### src/rtl/wb_master_pkg.sv
// Package for the Wishbone master sequencer.
// Holds the FSM state type and the default widths / timeout length shared by
// the interface, the sequencer top and the optional phase timer.
package wb_master_pkg;

  localparam int ADDR_W_DEF = 32;
  localparam int DATA_W_DEF = 32;
  localparam int CNT_W_DEF  = 16;
  localparam int TO_CYC_DEF = 1024;

  // IDLE    : waiting for a host command
  // WDATA   : waiting for the host to supply the next write beat
  // REQ     : strobe asserted, waiting for ack to rise
  // RELEASE : strobe dropped, waiting for ack to fall
  // DONE    : command finished, done pulse is generated on exit
  typedef enum logic [2:0] {
    IDLE,
    WDATA,
    REQ,
    RELEASE,
    DONE
  } state_t;

endpackage

### src/rtl/wb_master_seq_if.sv
// Wishbone bus bundle between the sequencer (master) and the slave fabric.
// Ports (master view):
//   wbm_cyc_o, wbm_stb_o, wbm_we_o, wbm_adr_o, wbm_dat_o : driven by master
//   wbm_dat_i, wbm_ack_i, wbm_int_i                      : driven by slave
interface wb_master_seq_if
  import wb_master_pkg::*;
#(
  parameter int ADDR_W = ADDR_W_DEF,
  parameter int DATA_W = DATA_W_DEF
) ();

  logic              wbm_cyc_o;
  logic              wbm_stb_o;
  logic              wbm_we_o;
  logic [ADDR_W-1:0] wbm_adr_o;
  logic [DATA_W-1:0] wbm_dat_o;
  logic [DATA_W-1:0] wbm_dat_i;
  logic              wbm_ack_i;
  logic              wbm_int_i;

  modport master (
    output wbm_cyc_o, wbm_stb_o, wbm_we_o, wbm_adr_o, wbm_dat_o,
    input  wbm_dat_i, wbm_ack_i, wbm_int_i
  );

  modport slave (
    input  wbm_cyc_o, wbm_stb_o, wbm_we_o, wbm_adr_o, wbm_dat_o,
    output wbm_dat_i, wbm_ack_i, wbm_int_i
  );

endinterface

### src/rtl/wb_master_timer.sv
// Per-phase timeout counter for the Wishbone sequencer.
// Ports:
//   clk, rst (sync, active-low) : clock / reset
//   clear                       : restart counting from zero
//   enable                      : count this cycle
//   expired                     : enable is high and TO_CYC cycles have elapsed
//                                 in the current phase (including this one)
module wb_master_timer
  import wb_master_pkg::*;
#(
  parameter int TO_CYC = TO_CYC_DEF
) (
  input  logic clk,
  input  logic rst,
  input  logic clear,
  input  logic enable,
  output logic expired
);

  localparam int W = $clog2(TO_CYC + 1);

  logic [W-1:0] count;

  // Counter saturates once expired so it never wraps back to a live value.
  always_ff @(posedge clk) begin
    if (!rst || clear) begin
      count <= '0;
    end else if (enable && !expired) begin
      count <= count + W'(1);
    end
  end

  assign expired = enable && (count == W'(TO_CYC - 1));

endmodule

### src/rtl/wb_master_seq.sv
// Wishbone master sequencer: turns one host command (address, beat count,
// direction) into a run of single-beat four-phase Wishbone accesses at
// incrementing addresses. cyc is held across all beats of one command.
// Optional feature macro: WB_MASTER_TIMEOUT_EN adds a per-phase timeout that
// aborts the command with err pulsed alongside done.
// Ports:
//   clk, rst (sync, active-low)
//   cmd_valid/cmd_ready/cmd_we/cmd_adr/cmd_cnt : host command channel
//   wr_valid/wr_ready/wr_dat                   : write beat data from host
//   rd_valid/rd_dat                            : read beat data to host
//   done, err                                  : end-of-command pulses
//   int_o                                      : slave interrupt, registered
//   wb                                         : Wishbone master bus
module wb_master_seq
  import wb_master_pkg::*;
#(
  parameter int ADDR_W = ADDR_W_DEF,
  parameter int DATA_W = DATA_W_DEF,
  parameter int CNT_W  = CNT_W_DEF,
  parameter int TO_CYC = TO_CYC_DEF
) (
  input  logic              clk,
  input  logic              rst,
  input  logic              cmd_valid,
  output logic              cmd_ready,
  input  logic              cmd_we,
  input  logic [ADDR_W-1:0] cmd_adr,
  input  logic [CNT_W-1:0]  cmd_cnt,
  input  logic              wr_valid,
  output logic              wr_ready,
  input  logic [DATA_W-1:0] wr_dat,
  output logic              rd_valid,
  output logic [DATA_W-1:0] rd_dat,
  output logic              done,
  output logic              err,
  output logic              int_o,
  wb_master_seq_if.master   wb
);

  state_t            state, state_next;
  logic              we_r, mid_cmd, ack_armed;
  logic              rd_valid_r, done_r, int_r;
  logic [ADDR_W-1:0] adr_r;
  logic [CNT_W-1:0]  cnt_r;
  logic [DATA_W-1:0] dat_o_r, rd_dat_r;
  logic              accept, wr_take, ack_take, ack_gone, timed_out, abort;

  // Ready strobes are gated by reset so nothing is offered while rst is low.
  assign cmd_ready = rst && (state == IDLE);
  assign wr_ready  = rst && (state == WDATA);
  assign accept    = cmd_valid && cmd_ready;
  assign wr_take   = wr_valid && wr_ready;

  // An ack that was already high when REQ was entered is stale and is
  // ignored until ack has been observed low at least once.
  assign ack_take  = (state == REQ) && wb.wbm_ack_i && ack_armed;
  assign ack_gone  = (state == RELEASE) && !wb.wbm_ack_i;
  assign abort     = timed_out && !ack_take && !ack_gone &&
                     ((state == REQ) || (state == RELEASE));

  always_ff @(posedge clk) begin
    if (!rst) begin
      state <= IDLE;
    end else begin
      state <= state_next;
    end
  end

  // Next-state logic; a real handshake edge wins over a coincident timeout.
  always_comb begin
    state_next = state;
    case (state)
      IDLE: begin
        if (accept) begin
          if (cmd_cnt == '0)  state_next = DONE;
          else if (cmd_we)    state_next = WDATA;
          else                state_next = REQ;
        end
      end
      WDATA:   if (wr_take) state_next = REQ;
      REQ: begin
        if (ack_take)       state_next = RELEASE;
        else if (abort)     state_next = DONE;
      end
      RELEASE: begin
        if (ack_gone) begin
          if (cnt_r == CNT_W'(1)) state_next = DONE;
          else if (we_r)          state_next = WDATA;
          else                    state_next = REQ;
        end else if (abort) begin
          state_next = DONE;
        end
      end
      DONE:    state_next = IDLE;
      default: state_next = IDLE;
    endcase
  end

  // Datapath: command latches, beat/address counters, read capture and pulses.
  always_ff @(posedge clk) begin
    if (!rst) begin
      we_r       <= 1'b0;
      mid_cmd    <= 1'b0;
      ack_armed  <= 1'b0;
      adr_r      <= '0;
      cnt_r      <= '0;
      dat_o_r    <= '0;
      rd_dat_r   <= '0;
      rd_valid_r <= 1'b0;
      done_r     <= 1'b0;
      int_r      <= 1'b0;
    end else begin
      rd_valid_r <= ack_take && !we_r;
      done_r     <= (state == DONE);
      int_r      <= wb.wbm_int_i;
      if (accept) begin
        we_r    <= cmd_we;
        adr_r   <= cmd_adr;
        cnt_r   <= cmd_cnt;
        mid_cmd <= 1'b0;
      end
      if (wr_take) dat_o_r <= wr_dat;
      if (ack_take && !we_r) rd_dat_r <= wb.wbm_dat_i;
      if (ack_gone) begin
        cnt_r   <= cnt_r - CNT_W'(1);
        adr_r   <= adr_r + ADDR_W'(1);
        mid_cmd <= 1'b1;
      end
      if (state == DONE) mid_cmd <= 1'b0;
      if ((state_next == REQ) && (state != REQ)) begin
        ack_armed <= !wb.wbm_ack_i;
      end else if ((state == REQ) && !wb.wbm_ack_i) begin
        ack_armed <= 1'b1;
      end
    end
  end

`ifdef WB_MASTER_TIMEOUT_EN
  logic in_phase, err_pend, err_r;

  assign in_phase = (state == REQ) || (state == RELEASE);

  // Timer restarts on every state change, so each phase gets its own budget.
  wb_master_timer #(.TO_CYC(TO_CYC)) u_timer (
    .clk     (clk),
    .rst     (rst),
    .clear   (state_next != state),
    .enable  (in_phase),
    .expired (timed_out)
  );

  always_ff @(posedge clk) begin
    if (!rst) begin
      err_pend <= 1'b0;
      err_r    <= 1'b0;
    end else begin
      if (accept)     err_pend <= 1'b0;
      else if (abort) err_pend <= 1'b1;
      err_r <= (state == DONE) && err_pend;
    end
  end

  assign err = err_r;
`else
  logic unused_to;
  assign unused_to = (TO_CYC == 0);
  assign timed_out = 1'b0;
  assign err       = 1'b0;
`endif

  assign wb.wbm_cyc_o = (state == REQ) || (state == RELEASE) ||
                        ((state == WDATA) && mid_cmd);
  assign wb.wbm_stb_o = (state == REQ);
  assign wb.wbm_we_o  = we_r;
  assign wb.wbm_adr_o = adr_r;
  assign wb.wbm_dat_o = dat_o_r;
  assign rd_valid     = rd_valid_r;
  assign rd_dat       = rd_dat_r;
  assign done         = done_r;
  assign int_o        = int_r;

endmodule
### src/flat_wrapper.sv
// flat-port wrapper written by rule: the top's interface ports become plain ports
module wb_master_seq_flat import wb_master_pkg::*;
#(
  parameter int ADDR_W = ADDR_W_DEF,
  parameter int DATA_W = DATA_W_DEF,
  parameter int CNT_W  = CNT_W_DEF,
  parameter int TO_CYC = TO_CYC_DEF
)
  (clk, rst, cmd_valid, cmd_ready, cmd_we, cmd_adr, cmd_cnt, wr_valid, wr_ready, wr_dat, rd_valid, rd_dat, done, err, int_o, wb_wbm_cyc_o, wb_wbm_stb_o, wb_wbm_we_o, wb_wbm_adr_o, wb_wbm_dat_o, wb_wbm_dat_i, wb_wbm_ack_i, wb_wbm_int_i);
  wb_master_seq_if #(.ADDR_W(ADDR_W), .DATA_W(DATA_W)) wb_i ();
  input  logic clk;
  input  logic rst;
  input  logic cmd_valid;
  output logic cmd_ready;
  input  logic cmd_we;
  input  logic [ADDR_W-1:0] cmd_adr;
  input  logic [CNT_W-1:0] cmd_cnt;
  input  logic wr_valid;
  output logic wr_ready;
  input  logic [DATA_W-1:0] wr_dat;
  output logic rd_valid;
  output logic [DATA_W-1:0] rd_dat;
  output logic done;
  output logic err;
  output logic int_o;
  output wire logic [$bits(wb_i.wbm_cyc_o)-1:0] wb_wbm_cyc_o;
  output wire logic [$bits(wb_i.wbm_stb_o)-1:0] wb_wbm_stb_o;
  output wire logic [$bits(wb_i.wbm_we_o)-1:0] wb_wbm_we_o;
  output wire logic [$bits(wb_i.wbm_adr_o)-1:0] wb_wbm_adr_o;
  output wire logic [$bits(wb_i.wbm_dat_o)-1:0] wb_wbm_dat_o;
  input wire logic [$bits(wb_i.wbm_dat_i)-1:0] wb_wbm_dat_i;
  input wire logic [$bits(wb_i.wbm_ack_i)-1:0] wb_wbm_ack_i;
  input wire logic [$bits(wb_i.wbm_int_i)-1:0] wb_wbm_int_i;
  assign wb_wbm_cyc_o = wb_i.wbm_cyc_o;
  assign wb_wbm_stb_o = wb_i.wbm_stb_o;
  assign wb_wbm_we_o = wb_i.wbm_we_o;
  assign wb_wbm_adr_o = wb_i.wbm_adr_o;
  assign wb_wbm_dat_o = wb_i.wbm_dat_o;
  assign wb_i.wbm_dat_i = wb_wbm_dat_i;
  assign wb_i.wbm_ack_i = wb_wbm_ack_i;
  assign wb_i.wbm_int_i = wb_wbm_int_i;
  wb_master_seq #(.ADDR_W(ADDR_W), .DATA_W(DATA_W), .CNT_W(CNT_W), .TO_CYC(TO_CYC)) u_core (.clk(clk), .rst(rst), .cmd_valid(cmd_valid), .cmd_ready(cmd_ready), .cmd_we(cmd_we), .cmd_adr(cmd_adr), .cmd_cnt(cmd_cnt), .wr_valid(wr_valid), .wr_ready(wr_ready), .wr_dat(wr_dat), .rd_valid(rd_valid), .rd_dat(rd_dat), .done(done), .err(err), .int_o(int_o), .wb(wb_i));
endmodule
### config.mk
export PLATFORM = ihp-sg13g2
export DESIGN_NAME = wb_master_seq_flat
export DESIGN_NICKNAME = d
export VERILOG_FILES = /design/src/rtl/wb_master_pkg.sv /design/src/rtl/wb_master_seq_if.sv /design/src/rtl/wb_master_timer.sv /design/src/rtl/wb_master_seq.sv /design/src/flat_wrapper.sv
export SDC_FILE = /design/constraint.sdc
export NUM_CORES = 1
export LEC_CHECK = 0
export ABC_AREA = 1
export CAP_MARGIN = 20
export CORE_MARGIN = 35
export CORE_UTILIZATION = 38
export DETAILED_ROUTE_END_ITERATION = 12
export DONT_BUFFER_PORTS = 1
export PLACE_DENSITY_LB_ADDON = 0.08
export SLEW_MARGIN = 10
export SYNTH_ARGS = -nofsm -noshare
export SYNTH_HDL_FRONTEND = slang
export SYNTH_SLANG_ARGS = --single-unit
export TNS_END_PERCENT = 10
### constraint.sdc
create_clock -name clk -period 6.7 [get_ports clk]
set_input_delay 0.67 -clock clk [delete_from_list [all_inputs] [get_ports clk]]
set_output_delay 0.67 -clock clk [all_outputs]
set_load 0.1 [all_outputs]
==> key figures, run 1 <==
Status
  • Run status: finished, violations left
  • Failing checks: fanout limit

Clock network
  • Skew-Pair Late Insertion Delay: 0.37 ns
  • CTS Buf Count: 49
  • Root cell of the clock tree: buf_8
  • Clock sinks: 121
  • Clock-pin slew on the worst setup and hold paths: 0.02 ns
  • CTS tree: done
  • Postcts setup bufs: 0
  • Max clock buf depth: 3
  • Depth of the CTS H-tree: 5
  • # hold bufs at CTS: 0
  • Post-CTS Resized: 0

Detailed routing
  • Routed len/inst: 32.67 µm
  • Vias: 5,224
  • DR iter-0 viols: 192
  • DRT Pass-1 Iters: 7
  • Total Wirelength: 29,240 µm
  • Vias/cell: 5.837
  • Post-route ant nets: 0
  • Drt drc: 0

Pwr
  • Static leakage: 981.4 nW
  • Total chip power: 2.164 mW
  • Peak VDD IR: 0.9285 mV
  • Cell Pwr Density: 162.5 nW/µm²

Layout
  • Non-Filler Instances: 895
  • Most common cell after layout, fill and taps aside: inv_1
  • Area Overhead vs Synth: 22.15%
  • Antenna cells: 0
  • Commonest non-fill, non-tap cells in the layout: inv_1, dfrbpq_1, tiehi
  • Share of layout cells above drive strength 1: 6.816%
  • Nets: 1,009
  • Final core occ: 47.39%

Floorplan
  • Well tap count: 0
  • Die area: 57,300 µm²
  • Row Count: 44
  • I/O pin total: 224
  • Core footprint: 28,100 µm²
  • Die width: 239.4 µm
  • Starting Density: 38.79%
  • Die H: 239.4 µm

Timing
  • Final Slew Violations: 0
  • Final Hold Viols: 0
  • Fin crit share: 48.68%
  • Top achievable clock speed: 306.6 MHz
  • RSZ-0062 raised after global routing: false
  • Setup TNS: 0 ns
  • Fin crit period: 3.261 ns
  • Max-fanout violation count: 1
  • Worst Skew: 0.005896 ns
  • Worst Tran Pin Value: 1.426 ns
  • Final setup viols: 0
  • Rel. slew slack: 43.13%
  • Final WS setup: 3.439 ns

GRT
  • Global Route Usage Sum: 6.631%
  • Global-route wire length before repair: 41,790 µm
  • Largest net degree at the start of global routing: 73
  • Initial antenna violation count: 0
  • Vias in the first global route: 5,238
  • Grt total ovfl: 0

Synth
  • Yosys cell types: 29
  • Yosys Warn Count: 1
  • Gate Count Post-Synth: 716
  • Xor-xnor portion of the synthesized cell area: 0.1332%
  • Largest cells by area after synthesis: dfrbpq_1, o21ai_1, a21oi_1, inv_1, nand3_1
  • Simple-Gate Fraction of Synth Area: 15.78%
  • Post-synthesis mux area share: 0%
  • Main combinational cell family by area after synthesis: compound AO/OA/AOI/OAI gates
  • Post-Syn Area: 10,900 µm²
  • Share of the synthesized area in the top cell type: 54.38%
  • Compound-Gate Fraction of Synth Area: 20.20%
  • Post-synthesis sequential area ratio: 54.38%
  • Avg Cell Area, Syn: 15.22 µm²
  • Post-synth top area cell: dfrbpq_1
  • Synthesis-stage register bit count: 121

Critical path
  • Critical path class: reg -> reg
  • Endpoint class of the critical path: flip-flop
  • Worst EP required: 6.94 ns
  • Critical Path AT: 3.50 ns
  • Crit Path Max Fanout: 6
  • Worst R2R Setup Slack: 3.44 ns
  • CP Launch Type: flip-flop

Run
  • MaxCap Viol Count: 0

Placement
  • # port buffers: 0
  • Placed Cells: 839
  • Pre-CTS setup slack: 3.197 ns
  • RD Place Congestion: 0.5733
  • HPWL Detailed: 23,900 µm

Worst hold path
  • Min-Delay Path Class: reg -> reg
-- report_power, final --
| part | internal [mW] | total [mW] | switching, mW |
|---|---|---|---|
| Sequential | 1.01 | 1.09 | 0.0779 |
| Clock | 0.709 | 0.988 | 0.278 |
| Combinational | 0.0260 | 0.0857 | 0.0596 |
| Total | 1.75 | 2.16 | 0.416 |
-- per-layer routing --
| metal | wire [µm] | GRT usage [%] |
|---|---|---|
| Metal2 | 15770 | 16.54 |
| Metal3 | 12840 | 10.55 |
| Metal4 | 626 | 0 |
| Metal5 | 7 | 0 |
-- stage by stage --
stage / hold slack (ns) / instance area, µm²
after detailed placement: 0.3012 / 11770
after CTS: 0.3071 / 13320
after floorplan: 0.2835 / 11770
after global routing: 0.3261 / 13320
final: 0.3046 / 13320
after global placement: 0.2967 / 11770
-- state kept, by name, indices dropped and copies added (netlist names) --
| name | cells |
|---|---|
| u_core.rd_valid | 1 |
| u_core.wb.wbm_dat_o | 32 |
| u_core.wb.wbm_adr_o | 32 |
| u_core.done | 1 |
| u_core.ack_armed | 1 |
| u_core.wb.wbm_we_o | 1 |
| u_core.mid_cmd | 1 |
| u_core.int_o | 1 |
| u_core.state | 3 |
| u_core.cnt_r | 16 |
| u_core.rd_dat | 32 |
-- logic make-up after synthesis --
logic type,after synthesis
AOI/OAI and AO/OA,226
DFF,121
and+or+nand+nor,198
xor gates and xnor gates,1
buffers and inverters,168
other,2
-- synth_stat cells (all sizes together) --
cell,count
inv,121
a221oi,10
dfrbpq,121
o21ai,94
a21o,9
nand2b,11
tielo,1
nand4,5
buf,47
xnor2,1
nand2,50
nand3,58
tiehi,1
and2,4
nor2,37
a21oi,83
nor4,7
and3,1
nor3,17
nor2b,8
a22oi,30
-- critical path, cell delays in order, from the launching register on --
cell	delay (ns)
dfrbpq_1	0.46
inv_1	0.18
nor3_2	0.14
nand4_1	0.25
nor3_2	0.17
nand4_1	0.21
nor3_2	0.13
nand4_1	0.24
nor3_2	0.17
nand3_1	0.21
nor3_2	0.15
nand3_1	0.28
nor3_2	0.21
nand2_1	0.09
nand2_1	0.06
nand3_1	0.09
nand2_1	0.06
a21oi_2	0.05
-- final timing paths --
kind                                   to                   start  depth (start not counted)
setup / recovery  u_core.wb.wbm_adr_o[31]  u_core.wb.wbm_adr_o[3]                         17
hold / removal            u_core.cnt_r[2]         u_core.cnt_r[2]                          2
setup reg to reg  u_core.wb.wbm_adr_o[31]  u_core.wb.wbm_adr_o[3]                         17
hold reg to reg           u_core.cnt_r[2]         u_core.cnt_r[2]                          2
-- cell type report --
| class | count | area (µm²) |
|---|---|---|
| timing repair buffer | 50 | 362.9 |
| inverter | 121 | 660.4 |
| tie | 122 | 885.4 |
| sequential | 121 | 5928 |
| fill | 1707 | 14790 |
| clock buffer | 49 | 1504 |
| clock inverter | 7 | 38.10 |
| multi-input combinational | 425 | 3937 |
No activity file was read; power rests on OpenSTA's default activity.
==> inputs of run 2 (changes only) <==
Clock period 6.7 ns to 3.1 ns, I/O delays scaled along.
==> run 2 against run 1 <==
The flow still finishes with violations (fanout limit). Global-route usage is essentially flat. Critical path type unchanged. Hold slack lost 0.27 ns. Sequential share of layout area shrank 0.41 points. Critical path depth is the same. Non-clock buffer count grew 17. Flip-flop and latch count is the same. Register-to-register slack lost 3.2 ns. Clock skew shrank 0.0023 ns. Clock-buffer cell count is the same. Setup slack lost 3.2 ns.
==> key figures, run 2 (synthesis gave the netlist of run 1 again) <==
Timing
  • Final Hold Viols: 0 (unchanged)
  • RSZ-0062 raised after global routing: false (unchanged)
  • Setup TNS: 0 ns (unchanged)
  • Final setup viols: 0 (unchanged)
  • Max-fanout violation count: 1 (unchanged)
  • Fin crit share: 91.13% (was 48.68%)
  • Fin crit period: 2.825 ns (was 3.261 ns)
  • Worst Skew: 0.003590 ns (was 0.005896 ns)
  • Final Slew Violations: 0 (unchanged)
  • Top achievable clock speed: 354.0 MHz (was 306.6 MHz)
  • Rel. slew slack: 78.48% (was 43.13%)
  • Worst Tran Pin Value: 0.5396 ns (was 1.426 ns)

GRT
  • Global-route wire length before repair: 41,700 µm (was 41,790 µm)
  • Vias in the first global route: 5,240 (was 5,238)
  • Global Route Usage Sum: 6.593% (was 6.631%)
  • Largest net degree at the start of global routing: 73 (unchanged)
  • Initial antenna violation count: 0 (unchanged)
  • Grt total ovfl: 0 (unchanged)

Clock network
  • Post-CTS Resized: 0 (unchanged)
  • Depth of the CTS H-tree: 5 (unchanged)
  • CTS tree: done (unchanged)
  • Max clock buf depth: 3 (unchanged)
  • CTS Buf Count: 49 (unchanged)
  • Clock sinks: 121 (unchanged)
  • Postcts setup bufs: 0 (unchanged)
  • # hold bufs at CTS: 0 (unchanged)
  • Skew-Pair Late Insertion Delay: 0.37 ns (about the same)
  • Clock-pin slew on the worst setup and hold paths: 0.02 ns (about the same)
  • Root cell of the clock tree: buf_8 (unchanged)

Detailed routing
  • DR iter-0 viols: 295 (was 192)
  • Routed len/inst: 32.13 µm (was 32.67 µm)
  • DRT Pass-1 Iters: 4 (was 7)
  • Drt drc: 0 (unchanged)
  • Vias/cell: 5.793 (was 5.837)
  • Total Wirelength: 29,310 µm (was 29,240 µm)
  • Metal3 WL: 12,710 µm (was 12,840 µm)
  • Post-route ant nets: 0 (unchanged)
  • Vias: 5,283 (was 5,224)
  • DRT Metal2 WL: 16,020 µm (was 15,770 µm)
  • Metal4 WL: 577 µm (was 626 µm)

Floorplan
  • Row Count: 44 (unchanged)
  • Core footprint: 28,100 µm² (unchanged)
  • Die width: 239.4 µm (unchanged)
  • Die area: 57,300 µm² (unchanged)
  • Starting Density: 38.79% (unchanged)
  • Well tap count: 0 (unchanged)
  • I/O pin total: 224 (unchanged)
  • Die H: 239.4 µm (unchanged)

Critical path
  • Endpoint class of the critical path: flip-flop (unchanged)
  • Critical path's top delay family: simple AND/OR/NAND/NOR gates (unchanged)
  • Critical Path AT: 3.06 ns (was 3.50 ns)
  • CP bufs+invs: 1 (unchanged)
  • Worst path cell trace: nand2_2, nor3_2, nand4_1, nor3_2, nand4_1, nor3_2, nand4_1, nor3_2, nand3_1, nor3_2, nand3_1, nor3_2, inv_1, nand2_1, nand3_1, nand2b_2, a21oi_2 (was inv_1, nor3_2, nand4_1, nor3_2, nand4_1, nor3_2, nand4_1, nor3_2, nand3_1, nor3_2, nand3_1, nor3_2, nand2_1, nand2_1, nand3_1, nand2_1, a21oi_2)
  • Critical path class: reg -> reg (unchanged)
  • Most common cell on crit path: nor3_2 (unchanged)
  • Crit Path Max Fanout: 6 (unchanged)
  • Max stage delay on crit path: 0.31 ns (was 0.46 ns)
  • Highest-delay cell along the critical path: nand3_1 (was dfrbpq_1)
  • Worst EP required: 3.34 ns (was 6.94 ns)
  • CP Launch Type: flip-flop (unchanged)

Placement
  • # port buffers: 0 (unchanged)
  • RD Place Congestion: 0.5780 (was 0.5733)
  • HPWL Detailed: 23,920 µm (was 23,900 µm)

Status
  • Run status: finished, violations left (unchanged)
  • Failing checks: fanout limit (unchanged)

Pwr
  • Sw power: 0.9064 mW (was 0.4158 mW)
  • Switching Fraction: 19.33% (was 19.21%)
  • Cell Pwr Density: 348.8 nW/µm² (was 162.5 nW/µm²)
  • Peak VDD IR: 6.194 mV (was 0.9285 mV)
  • Static leakage: 972.7 nW (was 981.4 nW)
  • Reg power frac: 49.2% (was 50.4%)
  • Clk pwr share: 45.6% (was 45.7%)
  • P_int: 3.781 mW (was 1.748 mW)
  • Power share of the combinational group: 5.2% (was 4.0%)

Layout
  • Final core occ: 47.82% (was 47.39%)
  • Commonest non-fill, non-tap cells in the layout: inv_1, dfrbpq_1, tiehi (unchanged)
  • Most common cell after layout, fill and taps aside: inv_1 (unchanged)
  • Antenna cells: 0 (unchanged)
  • Nets: 1,026 (was 1,009)
  • Share of layout cells above drive strength 1: 6.689% (was 6.816%)
  • Area Overhead vs Synth: 23.29% (was 22.15%)

Worst hold path
  • Min-Delay Path Class: in -> reg (was reg -> reg)

Run
  • MaxCap Viol Count: 0 (unchanged)
[run 2: changes by cell type in the layout (fill, tap and decap cells not counted)]
cell and delta:
buf_1 +17
[run 2: area by class of cell]
| cell class | instances | area, µm² |
|---|---|---|
| fill | 1700 | 14660 |
| sequential | 121 | 5928 |
| multi-input combinational | 425 | 3937 |
| clock buffer | 49 | 1504 |
| tie | 122 | 885.4 |
| inverter | 121 | 660.4 |
| timing repair buffer | 67 | 486.3 |
| clock inverter | 7 | 38.10 |
[run 2: power by group through the flow]
| stage | Clock, mW | Sequential [mW] | Combinational, mW |
|---|---|---|---|
| after floorplan | 0 | 2.36 | 0.154 |
| after global placement | 0 | 2.32 | 0.235 |
| after detailed placement | 0 | 2.32 | 0.239 |
| after CTS | 2.17 | 2.31 | 0.240 |
| after global routing | 2.25 | 2.31 | 0.267 |
| final | 2.14 | 2.31 | 0.242 |
[run 2: final timing paths]
kind | startpoint | end | slack [ns] | depth (start not counted)
setup / recovery | u_core.wb.wbm_adr_o[1] | u_core.wb.wbm_adr_o[30] | 0.27 | 17
hold / removal | wb_wbm_int_i | u_core.int_o | 0.03 | 2
setup reg to reg | u_core.wb.wbm_adr_o[1] | u_core.wb.wbm_adr_o[30] | 0.27 | 17
hold reg to reg | u_core.ack_armed | u_core.ack_armed | 0.31 | 2
[run 2: routing by layer]
metal	share of wire [%]	GRT usage [%]
Metal2	55	16.64
Metal5	0	0
Metal3	43	10.34
Metal4	2.0	0
[run 2: metrics by stage]
step / area (µm²) / std cells / hold WS, ns / worst slack, ns / total power, mW
finish: 13440 / 912 / 0.03263 / 0.2748 / 4.688
global route: 13440 / 912 / 0.008277 / 0.04794 / 4.832
CTS: 13440 / 912 / 0.01532 / 0.2988 / 4.717
detailed placement: 11900 / 856 / 0.3017 / 0.3187 / 2.563
global placement: 11900 / 856 / 0.2980 / 0.4220 / 2.559
floorplan: 11770 / 836 / 0.2835 / 0.1823 / 2.509
==> inputs of run 3 (changes only) <==
Clock period 3.1 ns to 3.45 ns, I/O delays scaled along.
==> run 3 against run 2 <==
The run still ends with fanout limit unresolved. Register-to-register slack improved by 0.32 ns. Setup slack improved by 0.32 ns. Routed wire length fell by 0.45%. Power fell by 10%. Largest cell class unchanged. Largest power group unchanged.
==> key figures, run 3 (synthesis gave the netlist of run 1 again) <==
Worst hold path
  • Min-Delay Path Depth: 2 (unchanged)
  • Hold path endpoint: u_core.int_o (unchanged)
  • Min-delay src: wb_wbm_int_i (unchanged)
  • Min-Delay Path Class: in -> reg (unchanged)

Clock network
  • Skew-Pair Late Insertion Delay: 0.37 ns (about the same)
  • # hold bufs at CTS: 0 (unchanged)
  • Depth of the CTS H-tree: 5 (unchanged)
  • CTS Buf Count: 49 (unchanged)
  • Clock sinks: 121 (unchanged)
  • CTS tree: done (unchanged)
  • Root cell of the clock tree: buf_8 (unchanged)
  • Postcts setup bufs: 0 (unchanged)
  • Clock-pin slew on the worst setup and hold paths: 0.02 ns (about the same)
  • Post-CTS Resized: 0 (unchanged)
  • Max clock buf depth: 3 (unchanged)

GRT
  • Global Route Usage Sum: 6.656% (was 6.593%)
  • Vias in the first global route: 5,274 (was 5,240)
  • Initial antenna violation count: 0 (unchanged)
  • Largest net degree at the start of global routing: 73 (unchanged)
  • Global-route wire length before repair: 41,980 µm (was 41,700 µm)
  • Grt total ovfl: 0 (unchanged)

Critical path
  • Endpoint class of the critical path: flip-flop (unchanged)
  • Critical path class: reg -> reg (unchanged)
  • Worst reg2reg endpoint: u_core.wb.wbm_adr_o[31] (was u_core.wb.wbm_adr_o[30])
  • CP Launch Type: flip-flop (unchanged)
  • Critical Path AT: 3.09 ns (was 3.06 ns)
  • Reg2Reg Depth: 17 (unchanged)
  • Critical R2R Launch: u_core.wb.wbm_adr_o[1] (unchanged)
  • Crit Path Max Fanout: 6 (unchanged)
  • Worst EP required: 3.69 ns (was 3.34 ns)
  • Worst R2R Setup Slack: 0.59 ns (was 0.27 ns)

Detailed routing
  • Metal3 WL: 12,790 µm (was 12,710 µm)
  • DRT Pass-1 Iters: 4 (unchanged)
  • Total Wirelength: 29,180 µm (was 29,310 µm)
  • Vias/cell: 5.756 (was 5.793)
  • Routed len/inst: 32.10 µm (was 32.13 µm)
  • Vias: 5,232 (was 5,283)
  • DRT Metal2 WL: 15,880 µm (was 16,020 µm)
  • DR iter-0 viols: 185 (was 295)
  • Metal4 WL: 505 µm (was 577 µm)
  • Post-route ant nets: 0 (unchanged)
  • Drt drc: 0 (unchanged)

Placement
  • # port buffers: 0 (unchanged)
  • RD Place Congestion: 0.5808 (was 0.5780)
  • Pre-CTS setup slack: 0.6453 ns (was 0.3187 ns)
  • HPWL Detailed: 23,870 µm (was 23,920 µm)
  • Placed Cells: 853 (was 856)

Layout
  • Most common cell after layout, fill and taps aside: inv_1 (unchanged)
  • Sequential Area: 5928 µm² (unchanged)
  • Nets: 1,023 (was 1,026)
  • FILL cells: 1,691 (was 1,700)
  • Non-Filler Instances: 909 (was 912)
  • Share of layout cells above drive strength 1: 6.711% (was 6.689%)
  • Multi-input combinational cell area: 3937 µm² (unchanged)
  • Area Overhead vs Synth: 23.09% (was 23.29%)
  • Commonest non-fill, non-tap cells in the layout: inv_1, dfrbpq_1, tiehi (unchanged)
  • Antenna cells: 0 (unchanged)

Floorplan
  • Die H: 239.4 µm (unchanged)
  • I/O pin total: 224 (unchanged)
  • Row Count: 44 (unchanged)
  • Core footprint: 28,100 µm² (unchanged)
  • Well tap count: 0 (unchanged)
  • Die width: 239.4 µm (unchanged)
  • Die area: 57,300 µm² (unchanged)
  • Starting Density: 38.79% (unchanged)

Timing
  • Worst Skew: 0.005232 ns (was 0.003590 ns)
  • Final setup viols: 0 (unchanged)
  • Top achievable clock speed: 350.1 MHz (was 354.0 MHz)
  • Max-fanout violation count: 1 (unchanged)
  • Final Hold Viols: 0 (unchanged)
  • Final Slew Violations: 0 (unchanged)
  • RSZ-0062 raised after global routing: false (unchanged)
  • Final WS setup: 0.5935 ns (was 0.2748 ns)
  • Fin crit period: 2.856 ns (was 2.825 ns)
  • Worst Tran Pin Value: 0.5296 ns (was 0.5396 ns)
  • Setup TNS: 0 ns (unchanged)
  • Rel. slew slack: 78.88% (was 78.48%)
  • Fin crit share: 82.80% (was 91.13%)

Pwr
  • Total chip power: 4.209 mW (was 4.688 mW)
  • Peak VDD IR: 5.632 mV (was 6.194 mV)
  • Static leakage: 981.0 nW (was 972.7 nW)
  • Cell Pwr Density: 313.7 nW/µm² (was 348.8 nW/µm²)

Status
  • Run status: finished, violations left (unchanged)
  • Failing checks: fanout limit (unchanged)

Run
  • MaxCap Viol Count: 0 (unchanged)
-- run 3: cell types whose count changed in the layout (fill, tap and decap cells not counted) --
cell | previous run | this run
buf_1 | 67 | 64
-- run 3: area by class of cell --
type                       count  share of cell area, %
tie                          122                  6.599
inverter                     121                  4.922
clock inverter                 7                 0.2840
sequential                   121                  44.18
timing repair buffer          64                  3.462
multi-input combinational    425                  29.34
clock buffer                  49                  11.21
-- run 3: worst max-delay path by stage --
stage	start	to	slack, ns	cells after the start
finish	u_core.wb.wbm_adr_o[1]	u_core.wb.wbm_adr_o[31]	0.59	17
global route	u_core.wb.wbm_adr_o[1]	u_core.wb.wbm_adr_o[31]	0.28	17
CTS	u_core.wb.wbm_adr_o[3]	u_core.wb.wbm_adr_o[31]	0.59	17
detailed placement	u_core.wb.wbm_adr_o[3]	u_core.wb.wbm_adr_o[31]	0.65	17
global placement	u_core.wb.wbm_adr_o[1]	u_core.wb.wbm_adr_o[31]	0.73	17
floorplan	rst	u_core.cnt_r[4]	0.50	12
-- run 3: critical path, stage by stage (launching register included) --
cell and delay, ns:
dfrbpq_1 0.19, nand2_2 0.08, nor3_2 0.12, nand4_1 0.28
nor3_2 0.16, nand4_1 0.22, nor3_2 0.14, nand4_1 0.27
nor3_2 0.16, nand3_1 0.19, nor3_2 0.15, nand3_1 0.28
nor3_2 0.18, nand2_1 0.08, nand2_1 0.05, nand3_1 0.08
nand2_1 0.05, a21oi_2 0.05
-- run 3: stage by stage --
stage / hold slack (ns) / instance area [µm²] / util (%)
3_5_place_dp: 0.3011 / 11880 / 42.26
4_1_cts: 0.04059 / 13420 / 47.75
2_1_floorplan: 0.2835 / 11770 / -
5_1_grt: 0.03448 / 13420 / 47.75
6_report: 0.06881 / 13420 / 47.75
3_3_place_gp: 0.2989 / 11880 / 42.26
-- run 3: metal layers --
metal / vias up / track usage (%) / part of all wire [%]
Metal3: 86 / 10.63 / 44
Metal5: - / 0 / 0
Metal2: 2386 / 16.42 / 54
Metal1: 2760 / - / -
Metal4: 0 / 0.1339 / 1.7
-- run 3: power by group --
group          switching [mW]  internal, mW
sequential              0.118          1.97
clock                   0.543          1.38
combinational           0.150        0.0530
total                   0.812          3.40
